Note: the PDK is modified. The flow below ran on IHP SG13G2 with a modified .lib file, in which the cells' delays, pin capacitances and power were randomly rescaled. The results are therefore not those of the original IHP SG13G2. The other PDK files (.lef, .gds, wire RC) are unchanged.

<file path="config.mk">
export PLATFORM = ihp-sg13g2
export DESIGN_NAME = engine_csr_index_generator_core_flat
export DESIGN_NICKNAME = d
export VERILOG_FILES = /design/src/rtl/engine_csr_index_generator_core_if.sv /design/src/rtl/engine_csr_index_generator_core.sv /design/src/flat_wrapper.sv
export SDC_FILE = /design/constraint.sdc
export NUM_CORES = 1
export LEC_CHECK = 0
export BUFFER_PORTS_ARGS = -buffer_cell sg13g2_buf_2
export CELL_PAD_IN_SITES_DETAIL_PLACEMENT = 0
export CELL_PAD_IN_SITES_GLOBAL_PLACEMENT = 1
export CORE_MARGIN = 20
export CORE_UTILIZATION = 35
export DETAILED_ROUTE_END_ITERATION = 6
export GPL_ROUTABILITY_DRIVEN = 1
export LIB_FILES = /design/modified/sg13g2_stdcell_typ_1p20V_25C.lib
export PLACE_DENSITY = 0.65
export SYNTH_ARGS = -nofsm -noshare
export SYNTH_HDL_FRONTEND = slang
export SYNTH_SLANG_ARGS = --single-unit
</file>
<file path="constraint.sdc">
create_clock -name ap_clk -period 6.7 [get_ports ap_clk]
set_clock_uncertainty 0.05 [all_clocks]
set_input_delay 1.34 -clock ap_clk [delete_from_list [all_inputs] [get_ports ap_clk]]
set_output_delay 1.34 -clock ap_clk [all_outputs]
set_load 0.005 [all_outputs]
</file>
<file path="src/rtl/engine_csr_index_generator_core_if.sv">
// Handshake bundle between the CSR-index configure FIFO, the index generator
// and the engine request FIFO.
interface engine_csr_index_generator_core_if #(
   parameter int INDEX_WIDTH = 32,
   parameter int ADDR_WIDTH  = 64,
   parameter int DEST_WIDTH  = 8
);
   logic                   cfg_valid;
   logic                   cfg_ready;
   logic [INDEX_WIDTH-1:0] cfg_index_start;
   logic [INDEX_WIDTH-1:0] cfg_index_end;
   logic [INDEX_WIDTH-1:0] cfg_array_size;
   logic [DEST_WIDTH-1:0]  cfg_destination;

   logic                   req_valid;
   logic                   req_ready;
   logic [INDEX_WIDTH-1:0] req_index;
   logic [ADDR_WIDTH-1:0]  req_address;
   logic [DEST_WIDTH-1:0]  req_destination;
   logic                   req_last;

   // master: configuration source and request sink; slave: the generator core
   modport master (
      output cfg_valid, cfg_index_start, cfg_index_end, cfg_array_size, cfg_destination,
      output req_ready,
      input  cfg_ready,
      input  req_valid, req_index, req_address, req_destination, req_last
   );

   modport slave (
      input  cfg_valid, cfg_index_start, cfg_index_end, cfg_array_size, cfg_destination,
      input  req_ready,
      output cfg_ready,
      output req_valid, req_index, req_address, req_destination, req_last
   );
endinterface

</file>
<file path="src/rtl/engine_csr_index_generator_core.sv">
// Pops CSR-index configurations and emits one memory read request per index,
// with ready/valid backpressure, pause gating and a completion counter.
module engine_csr_index_generator_core #(
   parameter int INDEX_WIDTH     = 32,
   parameter int ADDR_WIDTH      = 64,
   parameter int DEST_WIDTH      = 8,
   parameter int ELEM_BYTES_LOG2 = 2
) (
   input  logic                  ap_clk,
   input  logic                  ap_rst_n,
   engine_csr_index_generator_core_if.slave bus,
   input  logic [ADDR_WIDTH-1:0] base_address,
   input  logic                  pause,
   output logic                  done_pulse,
   output logic                  cfg_error,
   output logic                  busy,
   output logic [31:0]           done_count
);
   // state | meaning
   // IDLE  | waiting for a configuration; cfg_ready mirrors cfg_valid
   // LOAD  | consistency check of the latched configuration
   // ISSUE | presenting requests until remaining reaches zero
   // DONE  | one-cycle completion, done_pulse high
   typedef enum logic [1:0] {ST_IDLE, ST_LOAD, ST_ISSUE, ST_DONE} state_t;

   state_t                 r_state;
   logic [INDEX_WIDTH-1:0] r_start;
   logic [INDEX_WIDTH-1:0] r_end;
   logic [INDEX_WIDTH-1:0] r_size;
   logic [DEST_WIDTH-1:0]  r_dest;
   logic [INDEX_WIDTH-1:0] r_idx;
   logic [INDEX_WIDTH-1:0] r_rem;
   logic                   r_req_valid;
   logic [INDEX_WIDTH-1:0] r_req_index;
   logic [ADDR_WIDTH-1:0]  r_req_address;
   logic [DEST_WIDTH-1:0]  r_req_dest;
   logic                   r_req_last;
   logic                   r_done_pulse;
   logic                   r_cfg_error;
   logic [31:0]            r_done_count;
   logic                   w_fire;
   logic [INDEX_WIDTH-1:0] w_idx_next;

   localparam logic [INDEX_WIDTH-1:0] ONE = INDEX_WIDTH'(1);
   localparam logic [INDEX_WIDTH-1:0] TWO = INDEX_WIDTH'(2);

   function automatic logic [ADDR_WIDTH-1:0] f_addr(input logic [INDEX_WIDTH-1:0] idx);
      return base_address + (ADDR_WIDTH'(idx) << ELEM_BYTES_LOG2);
   endfunction

   assign w_fire     = r_req_valid & bus.req_ready;
   assign w_idx_next = r_idx + ONE;

   always_ff @(posedge ap_clk or negedge ap_rst_n) begin
      if (!ap_rst_n) begin
         r_state       <= ST_IDLE;
         r_start       <= '0;
         r_end         <= '0;
         r_size        <= '0;
         r_dest        <= '0;
         r_idx         <= '0;
         r_rem         <= '0;
         r_req_valid   <= 1'b0;
         r_req_index   <= '0;
         r_req_address <= '0;
         r_req_dest    <= '0;
         r_req_last    <= 1'b0;
         r_done_pulse  <= 1'b0;
         r_cfg_error   <= 1'b0;
         r_done_count  <= '0;
      end else begin
         r_done_pulse <= 1'b0;
         r_cfg_error  <= 1'b0;
         case (r_state)
            ST_IDLE: begin
               if (bus.cfg_valid) begin
                  r_start <= bus.cfg_index_start;
                  r_end   <= bus.cfg_index_end;
                  r_size  <= bus.cfg_array_size;
                  r_dest  <= bus.cfg_destination;
                  r_state <= ST_LOAD;
               end
            end
            ST_LOAD: begin
               if (r_end != r_start + r_size) begin
                  r_cfg_error <= 1'b1;
                  r_state     <= ST_IDLE;
               end else if (r_size == '0) begin
                  r_done_pulse <= 1'b1;
                  r_done_count <= r_done_count + 32'd1;
                  r_state      <= ST_DONE;
               end else begin
                  r_idx      <= r_start;
                  r_rem      <= r_size;
                  r_req_dest <= r_dest;
                  r_state    <= ST_ISSUE;
                  // present the first request straight away to reach T+2 latency
                  if (!pause) begin
                     r_req_valid   <= 1'b1;
                     r_req_index   <= r_start;
                     r_req_address <= f_addr(r_start);
                     r_req_last    <= (r_size == ONE);
                  end
               end
            end
            ST_ISSUE: begin
               if (w_fire) begin
                  r_idx <= w_idx_next;
                  r_rem <= r_rem - ONE;
                  if (r_rem == ONE) begin
                     r_req_valid  <= 1'b0;
                     r_req_last   <= 1'b0;
                     r_done_pulse <= 1'b1;
                     r_done_count <= r_done_count + 32'd1;
                     r_state      <= ST_DONE;
                  end else if (!pause) begin
                     r_req_valid   <= 1'b1;
                     r_req_index   <= w_idx_next;
                     r_req_address <= f_addr(w_idx_next);
                     r_req_last    <= (r_rem == TWO);
                  end else begin
                     r_req_valid <= 1'b0;
                     r_req_last  <= 1'b0;
                  end
               end else if (!r_req_valid && r_rem != '0 && !pause) begin
                  r_req_valid   <= 1'b1;
                  r_req_index   <= r_idx;
                  r_req_address <= f_addr(r_idx);
                  r_req_last    <= (r_rem == ONE);
               end
            end
            ST_DONE: begin
               r_state <= ST_IDLE;
            end
            default: r_state <= ST_IDLE;
         endcase
      end
   end

   assign bus.cfg_ready       = (r_state == ST_IDLE) & bus.cfg_valid;
   assign bus.req_valid       = r_req_valid;
   assign bus.req_index       = r_req_index;
   assign bus.req_address     = r_req_address;
   assign bus.req_destination = r_req_dest;
   assign bus.req_last        = r_req_last;
   assign done_pulse          = r_done_pulse;
   assign cfg_error           = r_cfg_error;
   assign busy                = (r_state != ST_IDLE);
   assign done_count          = r_done_count;
endmodule

</file>
<file path="src/flat_wrapper.sv">
// flat-port wrapper written by rule: the top's interface ports become plain ports
module engine_csr_index_generator_core_flat 
#(
   parameter int INDEX_WIDTH     = 32,
   parameter int ADDR_WIDTH      = 64,
   parameter int DEST_WIDTH      = 8,
   parameter int ELEM_BYTES_LOG2 = 2
)
  (ap_clk, ap_rst_n, base_address, pause, done_pulse, cfg_error, busy, done_count, bus_cfg_valid, bus_cfg_index_start, bus_cfg_index_end, bus_cfg_array_size, bus_cfg_destination, bus_req_ready, bus_cfg_ready, bus_req_valid, bus_req_index, bus_req_address, bus_req_destination, bus_req_last);
  engine_csr_index_generator_core_if #(.INDEX_WIDTH(INDEX_WIDTH), .ADDR_WIDTH(ADDR_WIDTH), .DEST_WIDTH(DEST_WIDTH)) bus_i ();
  input  logic ap_clk;
  input  logic ap_rst_n;
  input  logic [ADDR_WIDTH-1:0] base_address;
  input  logic pause;
  output logic done_pulse;
  output logic cfg_error;
  output logic busy;
  output logic [31:0] done_count;
  input wire logic [$bits(bus_i.cfg_valid)-1:0] bus_cfg_valid;
  input wire logic [$bits(bus_i.cfg_index_start)-1:0] bus_cfg_index_start;
  input wire logic [$bits(bus_i.cfg_index_end)-1:0] bus_cfg_index_end;
  input wire logic [$bits(bus_i.cfg_array_size)-1:0] bus_cfg_array_size;
  input wire logic [$bits(bus_i.cfg_destination)-1:0] bus_cfg_destination;
  input wire logic [$bits(bus_i.req_ready)-1:0] bus_req_ready;
  output wire logic [$bits(bus_i.cfg_ready)-1:0] bus_cfg_ready;
  output wire logic [$bits(bus_i.req_valid)-1:0] bus_req_valid;
  output wire logic [$bits(bus_i.req_index)-1:0] bus_req_index;
  output wire logic [$bits(bus_i.req_address)-1:0] bus_req_address;
  output wire logic [$bits(bus_i.req_destination)-1:0] bus_req_destination;
  output wire logic [$bits(bus_i.req_last)-1:0] bus_req_last;
  assign bus_i.cfg_valid = bus_cfg_valid;
  assign bus_i.cfg_index_start = bus_cfg_index_start;
  assign bus_i.cfg_index_end = bus_cfg_index_end;
  assign bus_i.cfg_array_size = bus_cfg_array_size;
  assign bus_i.cfg_destination = bus_cfg_destination;
  assign bus_i.req_ready = bus_req_ready;
  assign bus_cfg_ready = bus_i.cfg_ready;
  assign bus_req_valid = bus_i.req_valid;
  assign bus_req_index = bus_i.req_index;
  assign bus_req_address = bus_i.req_address;
  assign bus_req_destination = bus_i.req_destination;
  assign bus_req_last = bus_i.req_last;
  engine_csr_index_generator_core #(.INDEX_WIDTH(INDEX_WIDTH), .ADDR_WIDTH(ADDR_WIDTH), .DEST_WIDTH(DEST_WIDTH), .ELEM_BYTES_LOG2(ELEM_BYTES_LOG2)) u_core (.ap_clk(ap_clk), .ap_rst_n(ap_rst_n), .bus(bus_i), .base_address(base_address), .pause(pause), .done_pulse(done_pulse), .cfg_error(cfg_error), .busy(busy), .done_count(done_count));
endmodule
</file>
<file path="ihp-sg13g2_excerpts/config.mk">
# Some lines of ihp-sg13g2/config.mk
# A value set with ?= is a default, which the design's own settings replace.
export DONT_USE_CELLS += \
sg13g2_lgcp_1 \
sg13g2_sighold \
sg13g2_slgcp_1 \
sg13g2_dfrbp_2
export IO_PLACER_V ?= Metal2
export IO_PLACER_H ?= Metal3
export CORE_MARGIN ?= 17.5
export PLACE_DENSITY ?= 0.65
export MIN_ROUTING_LAYER    ?= Metal2
export MAX_ROUTING_LAYER    ?= Metal5
</file>
<file path="ihp-sg13g2_excerpts/tech.lef">
# Some lines of ihp-sg13g2/lef/sg13g2_tech.lef
LAYER Metal2
  TYPE ROUTING ;
  DIRECTION VERTICAL ;
  PITCH 0.48 ;
  WIDTH 0.20 ;
END Metal2
LAYER Metal3
  TYPE ROUTING ;
  DIRECTION HORIZONTAL ;
  PITCH 0.42 ;
  WIDTH 0.20 ;
END Metal3
LAYER Metal4
  TYPE ROUTING ;
  DIRECTION VERTICAL ;
  PITCH 0.48 ;
  WIDTH 0.20 ;
END Metal4
LAYER Metal5
  TYPE ROUTING ;
  DIRECTION HORIZONTAL ;
  PITCH 0.42 ;
  WIDTH 0.20 ;
END Metal5
# Some lines of ihp-sg13g2/lef/sg13g2_stdcell.lef
SITE CoreSite
  CLASS CORE ;
  SIZE 0.48 BY 3.78 ;
END CoreSite
</file>
<file path="ihp-sg13g2_excerpts/setRC.tcl">
# Some lines of ihp-sg13g2/setRC.tcl
# Resistance in kohm and capacitance in pF, per um of wire. Final timing uses extracted values instead.
set_layer_rc -layer Metal2 -resistance 2.53519E-03 -capacitance 1.69121E-04
set_layer_rc -layer Metal3 -resistance 1.54329E-03 -capacitance 1.82832E-04
set_layer_rc -layer Metal4 -resistance 6.31424E-04 -capacitance 1.66454E-04
set_layer_rc -layer Metal5 -resistance 6.84051E-04 -capacitance 8.57431E-05
set_wire_rc -signal -resistance 2.07259E-03 -capacitance 1.73072E-04
set_wire_rc -clock -resistance 2.48603E-03 -capacitance 1.44812E-04
</file>
<file path="ihp-sg13g2_excerpts/modified/cells.lib">
/* modified .lib: these are not the original PDK's values */
/* Excerpt of the modified library that the flow read. Cells: for some kinds of gate, the type with
   the most total area after synthesis of the first run. It also covers part of the worst setup path
   after layout of the first run. Some of that path's arcs have their delay table, with only the
   index points near the path's slews and loads. Of an arc's conditions, only those that set its
   delay on the path are kept. The other tables are samples, cut to their first index points.
   Everything else is left out. */
/* /design/modified/sg13g2_stdcell_typ_1p20V_25C.lib (modified) */
library (sg13g2_stdcell_typ_1p20V_25C) {
  delay_model : table_lookup;
  capacitive_load_unit (1,pf);
  leakage_power_unit : "1pW";
  time_unit : "1ns";
  voltage_unit : "1V";
  input_threshold_pct_fall : 50;
  input_threshold_pct_rise : 50;
  nom_voltage : 1.2;
  output_threshold_pct_fall : 50;
  output_threshold_pct_rise : 50;
  slew_lower_threshold_pct_fall : 20;
  slew_lower_threshold_pct_rise : 20;
  slew_upper_threshold_pct_fall : 80;
  slew_upper_threshold_pct_rise : 80;
  power_lut_template (POWER_7x7ds1) {
    variable_1 : input_transition_time;
    variable_2 : total_output_net_capacitance;
  }
  lu_table_template (TIMING_DELAY_7x7ds1) {
    variable_1 : input_net_transition;
    variable_2 : total_output_net_capacitance;
  }
  power_lut_template (passive_POWER_7x1ds1) {
    variable_1 : input_transition_time;
  }
  cell (sg13g2_a21oi_1) {
    area : 9.072;
    cell_leakage_power : 91.5816;
    pin (Y) {
      direction : "output";
      function : "!((A1*A2)+B1)";
    }
    pin (A1) {
      direction : "input";
      capacitance : 0.00277281;
    }
    pin (A2) {
      direction : "input";
      capacitance : 0.00280553;
    }
    pin (B1) {
      direction : "input";
      capacitance : 0.00264803;
    }
  }
  cell (sg13g2_a22oi_1) {
    area : 10.8486;
    pin (Y) {
      direction : "output";
      function : "!((A1*A2)+(B1*B2))";
      timing () {
        related_pin : "A2";
        timing_sense : negative_unate;
        timing_type : combinational;
        when : "(A1 * B1)";
        cell_rise (TIMING_DELAY_7x7ds1) {
          index_1 ("0.174, 0.3294");
          index_2 ("0.001, 0.0234");
          values ( \
            "0.123476, 0.284825", \
            "0.151835, 0.340848" \
          );
        }
      }
    }
    pin (A1) {
      direction : "input";
      capacitance : 0.00285532;
    }
    pin (A2) {
      direction : "input";
      capacitance : 0.00284803;
    }
    pin (B1) {
      direction : "input";
      capacitance : 0.00279484;
    }
    pin (B2) {
      direction : "input";
      capacitance : 0.00277416;
    }
  }
  cell (sg13g2_and2_1) {
    area : 9.072;
    cell_leakage_power : 152.747;
    pin (X) {
      direction : "output";
      function : "(A*B)";
      timing () {
        related_pin : "A";
        timing_sense : positive_unate;
        timing_type : combinational;
        cell_fall (TIMING_DELAY_7x7ds1) {
          index_1 ("0.0966, 0.174");
          index_2 ("0.0234, 0.039, 0.0648");
          values ( \
            "0.119272, 0.147674, 0.194215", \
            "0.137511, 0.166082, 0.212643" \
          );
        }
      }
    }
    pin (A) {
      direction : "input";
      capacitance : 0.00269511;
    }
    pin (B) {
      direction : "input";
      capacitance : 0.00268829;
    }
  }
  cell (sg13g2_buf_1) {
    area : 7.2576;
    cell_leakage_power : 59.5712;
    pin (X) {
      direction : "output";
      function : "A";
      timing () {
        related_pin : "A";
        timing_sense : positive_unate;
        timing_type : combinational;
        cell_rise (TIMING_DELAY_7x7ds1) {
          index_1 ("0.174, 0.3294, 0.6408");
          index_2 ("0.0234, 0.039, 0.0648");
          values ( \
            "0.228844, 0.28722, 0.383614", \
            "0.271623, 0.329889, 0.425848", \
            "0.333671, 0.391437, 0.487274" \
          );
        }
      }
    }
    pin (A) {
      direction : "input";
      capacitance : 0.00228602;
    }
  }
  cell (sg13g2_dfrbpq_1) {
    area : 48.9888;
    cell_leakage_power : 484.99;
    pin (Q) {
      direction : "output";
      function : "IQ";
      timing () {
        related_pin : "CLK";
        timing_sense : non_unate;
        timing_type : rising_edge;
        cell_rise (TIMING_DELAY_7x7ds1) {
          index_1 ("0.0186, 0.0966");
          index_2 ("0.0234, 0.039, 0.0648");
          values ( \
            "0.259221, 0.3099, 0.393988", \
            "0.303851, 0.354667, 0.438336" \
          );
        }
      }
    }
    pin (CLK) {
      direction : "input";
      capacitance : 0.00254811;
      internal_power () {
        rise_power (passive_POWER_7x1ds1) {
          index_1 ("0.0186, 0.0966, 0.174");
          values ( \
            "0.0082851, 0.00799537, 0.00801517" \
          );
        }
      }
    }
    pin (D) {
      direction : "input";
      capacitance : 0.00130605;
    }
    pin (RESET_B) {
      direction : "input";
      capacitance : 0.00467973;
    }
    ff (IQ,IQN) {
      clear : "RESET_B'";
      clocked_on : "CLK";
      next_state : "D";
    }
  }
  cell (sg13g2_inv_1) {
    area : 5.4432;
    cell_leakage_power : 57.9629;
    pin (Y) {
      direction : "output";
      function : "!(A)";
      timing () {
        related_pin : "A";
        timing_sense : negative_unate;
        timing_type : combinational;
        cell_rise (TIMING_DELAY_7x7ds1) {
          index_1 ("0.0186, 0.0966");
          index_2 ("0.001, 0.0234, 0.039");
          values ( \
            "0.0193308, 0.0798031, 0.120449", \
            "0.0374434, 0.119736, 0.162001" \
          );
        }
      }
    }
    pin (A) {
      direction : "input";
      capacitance : 0.00286745;
    }
  }
  cell (sg13g2_mux2_1) {
    area : 18.144;
    cell_leakage_power : 275.9;
    pin (X) {
      direction : "output";
      function : "(!S*A0)+(S*A1)";
      timing () {
        related_pin : "A0";
        timing_sense : positive_unate;
        timing_type : combinational;
        cell_rise (TIMING_DELAY_7x7ds1) {
          index_1 ("0.0186, 0.0966");
          index_2 ("0.001, 0.0234");
          values ( \
            "0.0590995, 0.111927", \
            "0.0856657, 0.138743" \
          );
        }
      }
      internal_power () {
        related_pin : "S";
        rise_power (POWER_7x7ds1) {
          index_1 ("0.0186, 0.0966, 0.174");
          index_2 ("0.001, 0.0234, 0.039");
          values ( \
            "0.0104383, 0.010876, 0.0109076", \
            "0.0103332, 0.0107487, 0.0108159", \
            "0.0102974, 0.0106314, 0.0107023" \
          );
        }
      }
    }
    pin (A0) {
      direction : "input";
      capacitance : 0.00241908;
    }
    pin (A1) {
      direction : "input";
      capacitance : 0.00250961;
    }
    pin (S) {
      direction : "input";
      capacitance : 0.00439377;
    }
  }
  cell (sg13g2_nand2_1) {
    area : 7.2576;
    cell_leakage_power : 71.4961;
    pin (Y) {
      direction : "output";
      function : "!(A*B)";
      timing () {
        related_pin : "A";
        timing_sense : negative_unate;
        timing_type : combinational;
        cell_rise (TIMING_DELAY_7x7ds1) {
          index_1 ("0.0186, 0.0966");
          index_2 ("0.001, 0.0234");
          values ( \
            "0.01772, 0.067751", \
            "0.0340904, 0.10102" \
          );
        }
      }
    }
    pin (A) {
      direction : "input";
      capacitance : 0.00323224;
    }
    pin (B) {
      direction : "input";
      capacitance : 0.00333549;
    }
  }
  cell (sg13g2_nor2_1) {
    area : 7.2576;
    cell_leakage_power : 54.7295;
    pin (Y) {
      direction : "output";
      function : "!(A+B)";
      timing () {
        related_pin : "B";
        timing_sense : negative_unate;
        timing_type : combinational;
        cell_rise (TIMING_DELAY_7x7ds1) {
          index_1 ("0.0966, 0.174");
          index_2 ("0.039, 0.0648, 0.108");
          values ( \
            "0.316851, 0.477531, 0.746097", \
            "0.354163, 0.514766, 0.783264" \
          );
        }
      }
    }
    pin (A) {
      direction : "input";
      capacitance : 0.00386166;
    }
    pin (B) {
      direction : "input";
      capacitance : 0.00370721;
    }
  }
  cell (sg13g2_o21ai_1) {
    area : 9.072;
    cell_leakage_power : 96.2464;
    pin (Y) {
      direction : "output";
      function : "!((A1+A2)*B1)";
      timing () {
        related_pin : "A1";
        timing_sense : negative_unate;
        timing_type : combinational;
        cell_fall (TIMING_DELAY_7x7ds1) {
          index_1 ("0.174, 0.3294, 0.6408");
          index_2 ("0.001, 0.0234");
          values ( \
            "0.089886, 0.206298", \
            "0.11147, 0.254549", \
            "0.137592, 0.328458" \
          );
        }
      }
      internal_power () {
        related_pin : "B1";
        rise_power (POWER_7x7ds1) {
          index_1 ("0.0186, 0.0966");
          index_2 ("0.001, 0.0234");
          values ( \
            "0.00113925, 0.00148473", \
            "0.00103608, 0.00132595" \
          );
        }
      }
    }
    pin (A1) {
      direction : "input";
      capacitance : 0.00357384;
    }
    pin (A2) {
      direction : "input";
      capacitance : 0.00354104;
    }
    pin (B1) {
      direction : "input";
      capacitance : 0.00340221;
    }
  }
  cell (sg13g2_or4_1) {
    area : 14.5152;
    cell_leakage_power : 73.2243;
    pin (X) {
      direction : "output";
      function : "(A+B+C+D)";
      timing () {
        related_pin : "A";
        timing_sense : positive_unate;
        timing_type : combinational;
        cell_fall (TIMING_DELAY_7x7ds1) {
          index_1 ("0.0186, 0.0966, 0.174");
          index_2 ("0.001, 0.0234");
          values ( \
            "0.191915, 0.281491", \
            "0.218885, 0.30844", \
            "0.238341, 0.32854" \
          );
        }
      }
    }
    pin (A) {
      direction : "input";
      capacitance : 0.00251021;
    }
    pin (B) {
      direction : "input";
      capacitance : 0.00242224;
    }
    pin (C) {
      direction : "input";
      capacitance : 0.00239046;
    }
    pin (D) {
      direction : "input";
      capacitance : 0.00231082;
    }
  }
  cell (sg13g2_xnor2_1) {
    area : 14.5152;
    cell_leakage_power : 144.128;
    pin (Y) {
      direction : "output";
      function : "!(A^B)";
      timing () {
        related_pin : "A";
        timing_sense : non_unate;
        timing_type : combinational;
        cell_fall (TIMING_DELAY_7x7ds1) {
          index_1 ("0.174, 0.3294, 0.6408");
          index_2 ("0.001, 0.0234, 0.039");
          values ( \
            "0.0997795, 0.220903, 0.291433", \
            "0.126758, 0.27578, 0.354379", \
            "0.161862, 0.361894, 0.457703" \
          );
        }
      }
    }
    pin (A) {
      direction : "input";
      capacitance : 0.00708346;
    }
    pin (B) {
      direction : "input";
      capacitance : 0.00641127;
    }
  }
}
</file>
Results with the modified .lib:
; ---- Cells and area after synthesis of the first run, for the excerpt's cell types
[synth_cells_by_type]
columns = cell, n, total_area_um2
row1 = dfrbpq_1, 310, 15186.5
row2 = mux2_1, 154, 2794.2
row3 = o21ai_1, 268, 2431.3
row4 = xnor2_1, 160, 2322.4
row5 = nand2_1, 225, 1633.0
row6 = buf_1, 175, 1270.1
row7 = nor2_1, 149, 1081.4
row8 = a21oi_1, 107, 970.7
row9 = a22oi_1, 60, 650.9
row10 = and2_1, 66, 598.8
row11 = inv_1, 89, 484.4
row12 = or4_1, 15, 217.7
row13 = types not in the excerpt (25), 731, 8959.5
row14 = all cells, 2509, 38600.9

; ---- Worst setup path after layout of the first run, arc by arc
; Extracted parasitics: loads include the wires, and delays are computed at the effective capacitance, not at the whole load.
[layout_launch]
path_type = register to register
launch_clock_arrival_ns = 0.3975
[layout_arcs]
columns = cell, pins, edge_in_out, input_wire_delay_ns, input_transition_ns, fanout, load_cap_pF, arc_delay_ns
row1 = dfrbpq_1, CLK to Q, rise to rise, 0.0000, 0.0320, 6, 0.0369, 0.3100
row2 = buf_1, A to X, rise to rise, 0.0002, 0.1810, 6, 0.0368, 0.2806
row3 = xnor2_1, A to Y, rise to fall, 0.0006, 0.2091, 3, 0.0147, 0.1839
row4 = or4_1, A to X, fall to fall, 0.0001, 0.1283, 2, 0.0115, 0.2689
row5 = a221oi_1, C1 to Y, fall to rise, 0.0002, 0.0713, 7, 0.0377, 0.3967
row6 = a21o_1, B1 to X, rise to rise, 0.0007, 0.5805, 5, 0.0304, 0.3052
row7 = a22oi_1, A1 to Y, rise to fall, 0.0008, 0.1495, 7, 0.0396, 0.3093
row8 = a22oi_1, A2 to Y, fall to rise, 0.0008, 0.3121, 4, 0.0186, 0.2947
row9 = nor3_1, A to Y, rise to fall, 0.0003, 0.2312, 1, 0.0038, 0.1067
row10 = a22oi_1, B1 to Y, fall to rise, 0.0000, 0.0707, 1, 0.0048, 0.1128
row11 = o21ai_1, B1 to Y, rise to fall, 0.0000, 0.1202, 1, 0.0072, 0.0882
row12 = and3_1, A to X, fall to fall, 0.0001, 0.0679, 7, 0.0428, 0.1475
row13 = and2_1, A to X, fall to fall, 0.0023, 0.1125, 5, 0.0350, 0.1438
row14 = buf_1, A to X, fall to fall, 0.0004, 0.0927, 5, 0.0330, 0.2163
row15 = nor2_1, B to Y, fall to rise, 0.0004, 0.1446, 8, 0.0492, 0.4027
row16 = buf_1, A to X, rise to rise, 0.0013, 0.4501, 8, 0.0395, 0.3550
row17 = buf_1, A to X, rise to rise, 0.0010, 0.2246, 6, 0.0326, 0.2769
row18 = buf_1, A to X, rise to rise, 0.0004, 0.1868, 6, 0.0363, 0.2802
row19 = o21ai_1, A1 to Y, rise to fall, 0.0010, 0.2064, 1, 0.0042, 0.1121
row20 = o21ai_1, B1 to Y, fall to rise, 0.0000, 0.0651, 1, 0.0027, 0.0472
[layout_path_end]
arrival_ns = 5.0469
required_ns = 6.8965
slack_ns = 1.8496

Results with the modified .lib:
==> results of run 1 <==
-- sequential cells by signal, indices dropped and copies added, names as in the netlist, 32 cells and up --
name,cells
u_core.bus.req_address,64
u_core.bus.req_index,32
u_core.r_start,32
u_core.r_size,32
u_core.r_rem,32
u_core.done_count,32
u_core.r_end,32
u_core.r_idx,32
-- where the power goes --
group | switching (mW) | total [mW] | internal, mW
Combinational | 0.518 | 0.916 | 0.398
Clock | 0.566 | 1.44 | 0.870
Sequential | 0.114 | 2.07 | 1.95
-- worst max-delay path: stages (launching register included) --
cell	delay [ns]
dfrbpq_1	0.31
buf_1	0.28
xnor2_1	0.18
or4_1	0.27
a221oi_1	0.40
a21o_1	0.31
a22oi_1	0.31
a22oi_1	0.29
nor3_1	0.11
a22oi_1	0.11
o21ai_1	0.09
and3_1	0.15
and2_1	0.14
buf_1	0.22
nor2_1	0.40
buf_1	0.36
buf_1	0.28
buf_1	0.28
o21ai_1	0.11
o21ai_1	0.05
-- cell usage after synthesis (25+ instances only) --
| cell | instances |
|---|---|
| a21o_1 | 56 |
| a21oi_1 | 107 |
| a221oi_1 | 34 |
| a22oi_1 | 60 |
| and2_1 | 66 |
| and3_1 | 25 |
| buf_1 | 175 |
| buf_2 | 70 |
| buf_4 | 39 |
| buf_8 | 33 |
| dfrbpq_1 | 310 |
| inv_1 | 89 |
| mux2_1 | 154 |
| nand2_1 | 225 |
| nand2b_1 | 46 |
| nand3_1 | 78 |
| nand4_1 | 54 |
| nor2_1 | 149 |
| nor3_1 | 77 |
| nor4_1 | 47 |
| o21ai_1 | 268 |
| xnor2_1 | 160 |
| xor2_1 | 37 |
-- routing by layer --
metal | share of wire | routed length (µm) | vias up | track usage
Metal5 | 0.000011 | 1 | - | 0
Metal4 | 0.019 | 1720 | 2 | 0.00122
Metal2 | 0.52 | 47700 | 8603 | 0.200
Metal1 | - | - | 9335 | -
Metal3 | 0.46 | 42200 | 299 | 0.140
-- logic make-up after synthesis --
family | Yosys count
compound gates | 529
mux | 154
buf+inv | 412
simple gates | 907
xor+xnor | 197
flops | 310
-- layout make-up --
type	count	share of cell area
timing repair buffer	520	0.104
inverter	89	0.0116
clock inverter	1	0.000174
multi-input combinational	1787	0.466
sequential	310	0.365
clock buffer	49	0.0534
-- through the flow --
stage	instance area, µm²	hold slack [ns]	setup slack [ns]	std cells	power, mW
2_1_floorplan	38600	0.238	2.61	2509	2.77
3_3_place_gp	39400	0.250	1.60	2706	2.99
3_5_place_dp	39400	0.252	1.49	2706	3.01
4_1_cts	41700	0.263	1.85	2756	4.45
5_1_grt	41700	0.273	1.46	2756	4.64
6_report	41700	0.258	1.85	2756	4.42
-- worst paths after layout --
path	slack (ns)	cells after the start	endpoint
min reg2reg	0.26	2	u_core.bus.req_index[24]$_DFFE_PN0P_
min	0.26	2	u_core.bus.req_index[24]$_DFFE_PN0P_
max in group asynchronous	3.61	6	u_core.bus.req_index[14]$_DFFE_PN0P_
min in group asynchronous	1.47	2	u_core.r_start[30]$_DFFE_PN0P_
max reg2reg	1.85	19	u_core.r_rem[8]$_DFFE_PN0P_
max	1.85	19	u_core.r_rem[8]$_DFFE_PN0P_
==> metrics.txt, run 1 <==
status complete, no violations; Main synth FF type dfrbpq_1; total track usage 0.0840; PwrDens ~110 mW/mm²; Finished Core Util 0.382; worst r2r src u_core.r_start[7]$_DFFE_PN0P_; CP Capture Type flop; Die X-Extent 372 µm; die area 0.138 mm²; cell row count 87; # setup viols final 0; Ys Warns 1; post-CTS setup buffer count 0; commonest non-fill, non-tap cells in the layout buf_2 (316), dfrbpq_1 (310), o21ai_1 (268); Synth Register Bits 310; CTS tree built; drt initial violations a little over 900; # diodes 0; Remaining DRCs 0; Leak Pwr 3800 nW; simple-gate share of the synthesized area 0.219; sequential cell area about 0.015 mm²; initial antenna violation count 0; Slew Limit Fails 0; Final period util 0.724; most common cell after layout, fill and taps aside buf_2; synth unique cells 37; max-fanout violation count 0; Final nets a little under 3k; Min-Delay Path Class flop to flop; cells resized by post-CTS repair 0; vias 18.2k; first drt pass iteration count 5; XOR/XNOR share of the synthesized area 0.0741; RSZ-0062 raised after global routing false; multiplexer area fraction after synthesis 0.0724; PortBufs between 300 and 400; Cell Area, Synth 0.0386 mm²; DR vias/cell between 6 and 7; drt wl/cell 33.2 µm; Multi-input gate area approximately 0.019 mm²; Worst-path clk slew approximately 0.03 ns; global-route wire length before repair 136 mm; post-synthesis compound-gate area fraction 0.138; Avg Inst Size Synth 15.4 µm²; I/O pins 315; Synthesized Nets around 2.7k; Worst VDD drop 0.00278 V; FILL cells 6974; clk sinks 310; CTS Buf Count 48; Critical Path Fanout Max 8; vias in the first global route 18.5k; largest family of logic cells by synthesized area simple AND/OR/NAND/NOR gates; Max Cap Viol 0; hold_sp u_core.bus.req_index[24]$_DFFE_PN0P_; drt total wl 91.6 mm; Area contributors post-synth dfrbpq_1 (39%), mux2_1 (7.2%), o21ai_1 (6.3%); Final TNS setup 0 ns; CP Launch Type flop; Die Y 372 µm; DPL Wire Length 74.6 mm; Initial Util 0.354; worst skew pair latency 0.40 ns; Hold Violations, Final 0; worst-margin pin slew 0.581 ns; area delta synth->final 7.91%; Fmax achieved 206 MHz; crit path DAT 5.05 ns; Tmin final 4.85 ns; antenna viol nets, final 0; pin count of the biggest net entering global routing 9; Seq/Total Area, Yosys 0.393; Congestion Overflow GR 0; Crit path required time between 6 and 7 ns; clock root cell buf_16; GPL Wtd Cong about 0.5; dominant cell type by area after synthesis dfrbpq_1; Relative slew margins 0.768; share of layout cells above drive strength 1 0.144; Hold Buf Count CTS 0; Syn Inst Count between 2k and 3k; CP Launch Point u_core.r_start[7]$_DFFE_PN0P_; CTS max path bufs 3; H-tree depth 3; num tapcells 0; core area 0.109 mm²; top cell type's share of synthesized area 0.393; kind of critical path flop to flop
Note: power is estimated with default switching activity, not from simulation.
==> inputs of run 2 (changes only) <==
--- a/config.mk
+++ b/config.mk
@@ -13,7 +13,7 @@
 export DETAILED_ROUTE_END_ITERATION = 6
 export GPL_ROUTABILITY_DRIVEN = 1
 export LIB_FILES = /design/modified/sg13g2_stdcell_typ_1p20V_25C.lib
-export PLACE_DENSITY = 0.65
+export PLACE_DENSITY = 0.68
 export SYNTH_ARGS = -nofsm -noshare
 export SYNTH_HDL_FRONTEND = slang
 export SYNTH_SLANG_ARGS = --single-unit
==> constraint.sdc (replaced) <==
create_clock -name ap_clk -period 4.3 [get_ports ap_clk]
set_clock_uncertainty 0.05 [all_clocks]
set_input_delay 0.86 -clock ap_clk [delete_from_list [all_inputs] [get_ports ap_clk]]
set_output_delay 0.86 -clock ap_clk [all_outputs]
set_load 0.005 [all_outputs]
Results with the modified .lib:
==> run 2 against run 1 <==
- register-to-register slack lost 1.5 ns
- sequential power grew 56%
- first-iteration DRC count shrank 4.9%
- via count grew 1.0%
- critical endpoint is now u_core.bus.req_address[51]$_DFFE_PN0P_
==> metrics.txt, run 2 (synthesis results as in run 1) <==
I/O pins 315; clock root cell buf_16; first drt pass iteration count 5; CTS Buf Count 48; Min-Delay Path Class flop to flop; reg2reg setup slack 0.34 ns; crit path DAT 4.16 ns; die area 0.138 mm²; GPL Wtd Cong about 0.51; Worst-path clk slew 0.03 ns; total track usage 0.0853; Die Y between 300 and 400 µm; Finished Core Util 0.386; FILL cells 6917; H-tree depth 3; worst skew pair latency 0.40 ns; Hold Buf Count CTS 0; Relative slew margins 0.777; CP Capture Type flop; kind of critical path flop to flop; WHS 0.259 ns; Leak Pwr between 3000 and 4000 nW; antenna viol nets, final 0; share of layout cells above drive strength 1 0.150; Die X-Extent 372 µm; PortBufs about 310; Slew Limit Fails 0; Max Cap Viol 0; clk sinks 310; status complete, no violations; # diodes 0; Critical Path Fanout Max 8; cell row count 87; Tmin final 3.96 ns; DPL Wire Length 76.3 mm; DR vias/cell 6.60; Fmax achieved 253 MHz; Final TNS setup 0 ns; Hold Violations, Final 0; vias in the first global route approximately 19k; CTS max path bufs 3; Tot Pwr 6.90 mW; Congestion Overflow GR 0; commonest non-fill, non-tap cells in the layout buf_2 (329), dfrbpq_1 (309), o21ai_1 (268); Worst VDD drop between 0.003 and 0.004 V; Crit path required time 4.50 ns; core area 0.109 mm²; Final nets 2967; vias between 15k and 20k; worst-margin pin slew roughly 0.56 ns; Final period util 0.920; pin count of the biggest net entering global routing 9; max FFs per register 64; PwrDens 164 mW/mm²; Initial Util 0.354; # setup viols final 0; CP Launch Type flop; max-fanout violation count 0; global-route wire length before repair 138 mm; initial antenna violation count 0; drt initial violations 862; drt total wl 93.5 mm; most common cell after layout, fill and taps aside buf_2; Remaining DRCs 0; area delta synth->final 9.00%; CTS tree built; num tapcells 0; drt wl/cell roughly 33 µm
==> run 2: cell count changes in the layout (fill, tap and decap cells not counted) <==
cell / previous run / this run
buf_1: 204 / 222
buf_2: 316 / 329
nor2_2: 1 / 2
dfrbpq_1: 310 / 309
nor2_1: 149 / 148
buf_8: 0 / 7
dfrbpq_2: 0 / 1
==> run 2: worst max-delay path, cell delays in order (launching register included) <==
cell and delay (ns):
dfrbpq_1 0.35, a22oi_1 0.13, or3_1 0.23, a221oi_1 0.51, nor3_2 0.18, or4_1 0.27, buf_1 0.21, a21oi_1 0.15
o21ai_1 0.09, a221oi_1 0.21, and4_1 0.16, and3_1 0.18, and2_1 0.18, o21ai_1 0.14, buf_8 0.18, buf_8 0.13
buf_1 0.17, buf_1 0.17, nand2_1 0.05, o21ai_1 0.05
==> run 2: through the flow <==
step,cell area (µm²),setup WS [ns],instances
6_report,42100,0.344,2794
5_1_grt,42100,-0.0145,2794
3_5_place_dp,39800,0.190,2741
2_1_floorplan,38600,0.694,2509
3_3_place_gp,39800,0.270,2741
4_1_cts,42000,0.254,2791
==> run 2: what timing repair did <==
action / CTS / global route
setup buffers: 0 / 3
resized for setup: 0 / 2
setup endpoints to repair: 0 / 15
==> run 2: where the power goes <==
group	internal (mW)	switching, mW
clock network	1.36	0.882
logic	0.626	0.813
registers	3.04	0.179
==> run 2: final cells by class <==
type / instances / area, µm² / share of cell area
flip-flops and latches: 310 / 15200 / 0.361
repair buffers: 558 / 4760 / 0.113
inverters: 89 / 484 / 0.0115
clock buffers: 49 / 2220 / 0.0528
multi-input cells: 1787 / 19400 / 0.461
clock inverters: 1 / 7.26 / 0.000172
==> run 2: path summary, 6_finish.rpt <==
check / start / endpoint / depth (start not counted)
max: u_core.r_size[0]$_DFFE_PN0P_ / u_core.bus.req_address[51]$_DFFE_PN0P_ / 19
min: u_core.bus.req_index[7]$_DFFE_PN0P_ / u_core.bus.req_index[7]$_DFFE_PN0P_ / 2
max reg2reg: u_core.r_size[0]$_DFFE_PN0P_ / u_core.bus.req_address[51]$_DFFE_PN0P_ / 19
min reg2reg: u_core.bus.req_index[7]$_DFFE_PN0P_ / u_core.bus.req_index[7]$_DFFE_PN0P_ / 2
max in group asynchronous: ap_rst_n / u_core.r_idx[27]$_DFFE_PN0P_ / 5
min in group asynchronous: ap_rst_n / u_core.r_idx[5]$_DFFE_PN0P_ / 2
==> run 2: metal layers <==
layer | wire (µm) | part of all wire | GRT usage
Metal2 | 48400 | 0.52 | 0.204
Metal4 | 2450 | 0.026 | 0.00128
Metal5 | 4 | 0.000043 | 0
Metal3 | 42700 | 0.46 | 0.142
==> inputs of run 3 (changes only) <==
--- a/config.mk
+++ b/config.mk
@@ -13,6 +13,7 @@
 export DETAILED_ROUTE_END_ITERATION = 6
 export GPL_ROUTABILITY_DRIVEN = 1
 export LIB_FILES = /design/modified/sg13g2_stdcell_typ_1p20V_25C.lib
+export MAX_ROUTING_LAYER = Metal4
 export PLACE_DENSITY = 0.68
 export SYNTH_ARGS = -nofsm -noshare
 export SYNTH_HDL_FRONTEND = slang
==> constraint.sdc (replaced) <==
create_clock -name ap_clk -period 4.3 [get_ports ap_clk]
set_clock_uncertainty 0.05 [all_clocks]
set_input_delay 0.86 -clock ap_clk [delete_from_list [all_inputs] [get_ports ap_clk]]
set_output_delay 0.86 -clock ap_clk [all_outputs]
set_load 0.01 [all_outputs]
Results with the modified .lib:
==> run 3 against run 2 <==
- design area about the same
- routed wire length increased by 0.36%
- clock-buffer cell count unchanged
- total power increased by 0.31%
- sequential share of layout area about the same
- worst setup slack better by 0.048 ns
- critical path type unchanged
- critical endpoint is now u_core.r_rem[30]$_DFFE_PN0P_
- largest cell class unchanged
==> metrics.txt, run 3 (synthesis results as in run 1) <==
Worst VDD drop 0.00373 V; Die X-Extent 372 µm; worst skew pair latency 0.41 ns; Initial Util 0.354; Hold Buf Count CTS 0; worst-margin pin slew 0.566 ns; max FFs per register 64; Multi-input gate area 0.0194 mm²; # diodes 0; Final TNS setup 0 ns; crit path DAT 4.11 ns; Congestion Overflow GR 0; vias in the first global route 19.0k; CP Capture Type flop; die area around 0.14 mm²; Post-Place Cells 2740; post-CTS setup buffer count 0; first drt pass iteration count 5; I/O pins roughly 320; CTS max path bufs 3; antenna viol nets, final 0; kind of critical path flop to flop; status complete, no violations; Die Y 372 µm; core area about 0.11 mm²; CTS tree built; Hold Violations, Final 0; clock root cell buf_16; Slew Limit Fails 0; cells resized by post-CTS repair 0; drt wl/cell about 34 µm; most common cell after layout, fill and taps aside buf_2; Critical Path Fanout Max 8; Final nets 2965; DR vias/cell 6.68; Tmin final 3.91 ns; H-tree depth 3; FILL cells ~6.9k; Final period util 0.909; sequential cell area 0.0152 mm²; Tot Pwr 6.92 mW; DPL Wire Length about 77 mm; # setup viols final 0; PwrDens 165 mW/mm²; Max Cap Viol 0; total track usage 0.118; Relative slew margins 0.774; final setup margin 0.392 ns; num tapcells 0; max-fanout violation count 0; Crit path required time 4.50 ns; initial antenna violation count 0; clk sinks slightly above 300; pin count of the biggest net entering global routing 9; Layout Cells excl Fill approximately 2.8k; Remaining DRCs 0; Leak Pwr around 3800 nW; CP Launch Type flop; global-route wire length before repair 139 mm; cell row count a little under 90; Fmax achieved approximately 260 MHz; Min-Delay Path Class flop to flop; drt initial violations 923; RSZ-0062 raised after global routing false; GPL Wtd Cong 0.629; vias 18.7k; PortBufs 314; drt total wl 93.9 mm; area delta synth->final 8.95%; Worst-path clk slew 0.04 ns; commonest non-fill, non-tap cells in the layout buf_2 (329), dfrbpq_1 (310), o21ai_1 (268); CTS Buf Count between 40 and 50; share of layout cells above drive strength 1 0.150; pre-CTS setup slack 0.145 ns
## run 3: cell types whose count changed in the layout (fill, tap and decap cells not counted), sizes merged
cell	previous run	this run
buf	607	605
## run 3: layer usage
layer,share of wire,track usage,wire [µm]
Metal3,0.46,0.141,43100
Metal4,0.029,0.00159,2750
Metal2,0.51,0.206,48100
Metal5,0,-,0
## run 3: layout make-up
cell class | instances | share of cell area
Sequential cell | 310 | 0.361
Clock inverter | 1 | 0.000173
Multi-Input combinational cell | 1787 | 0.462
Clock buffer | 49 | 0.0528
Inverter | 89 | 0.0115
Timing Repair Buffer | 556 | 0.113
## run 3: final timing paths
path	start	to	slack (ns)	cells after the start
worst min-delay path	u_core.bus.req_address[55]$_DFFE_PN0P_	u_core.bus.req_address[55]$_DFFE_PN0P_	0.26	2
min in group asynchronous	ap_rst_n	u_core.r_end[24]$_DFFE_PN0P_	1.13	2
worst max register to register	u_core.r_size[5]$_DFFE_PN0P_	u_core.r_rem[30]$_DFFE_PN0P_	0.39	17
worst max-delay path	u_core.r_size[5]$_DFFE_PN0P_	u_core.r_rem[30]$_DFFE_PN0P_	0.39	17
worst min register to register	u_core.bus.req_address[55]$_DFFE_PN0P_	u_core.bus.req_address[55]$_DFFE_PN0P_	0.26	2
max in group asynchronous	ap_rst_n	u_core.r_idx[31]$_DFFE_PN0P_	2.21	5
## run 3: critical path, stage by stage (launching register included)
cell and delay, ns:
dfrbpq_1 0.35, xnor2_1 0.31, or4_1 0.17, a221oi_1 0.05
buf_2 0.19, a21o_1 0.23, a22oi_1 0.36, a21oi_1 0.20
or4_1 0.24, a221oi_1 0.17, and4_1 0.16, and3_1 0.18
and2_1 0.17, nor2_1 0.19, buf_1 0.24, buf_1 0.28
o21ai_1 0.16, o21ai_1 0.06
## run 3: metrics by stage
stage                     instance area [µm²]  utilization  hold WS, ns
after floorplan                         38600            -        0.238
after global placement                  39800        0.365        0.249
after detailed placement                39800        0.365        0.254
after CTS                               42000        0.385        0.265
after global routing                    42100        0.386        0.275
final                                   42100        0.386        0.260
## run 3: where the power goes
| group | switching (mW) | total, mW | internal [mW] |
|---|---|---|---|
| logic | 0.821 | 1.45 | 0.626 |
| registers | 0.180 | 3.22 | 3.04 |
| clock network | 0.895 | 2.25 | 1.36 |
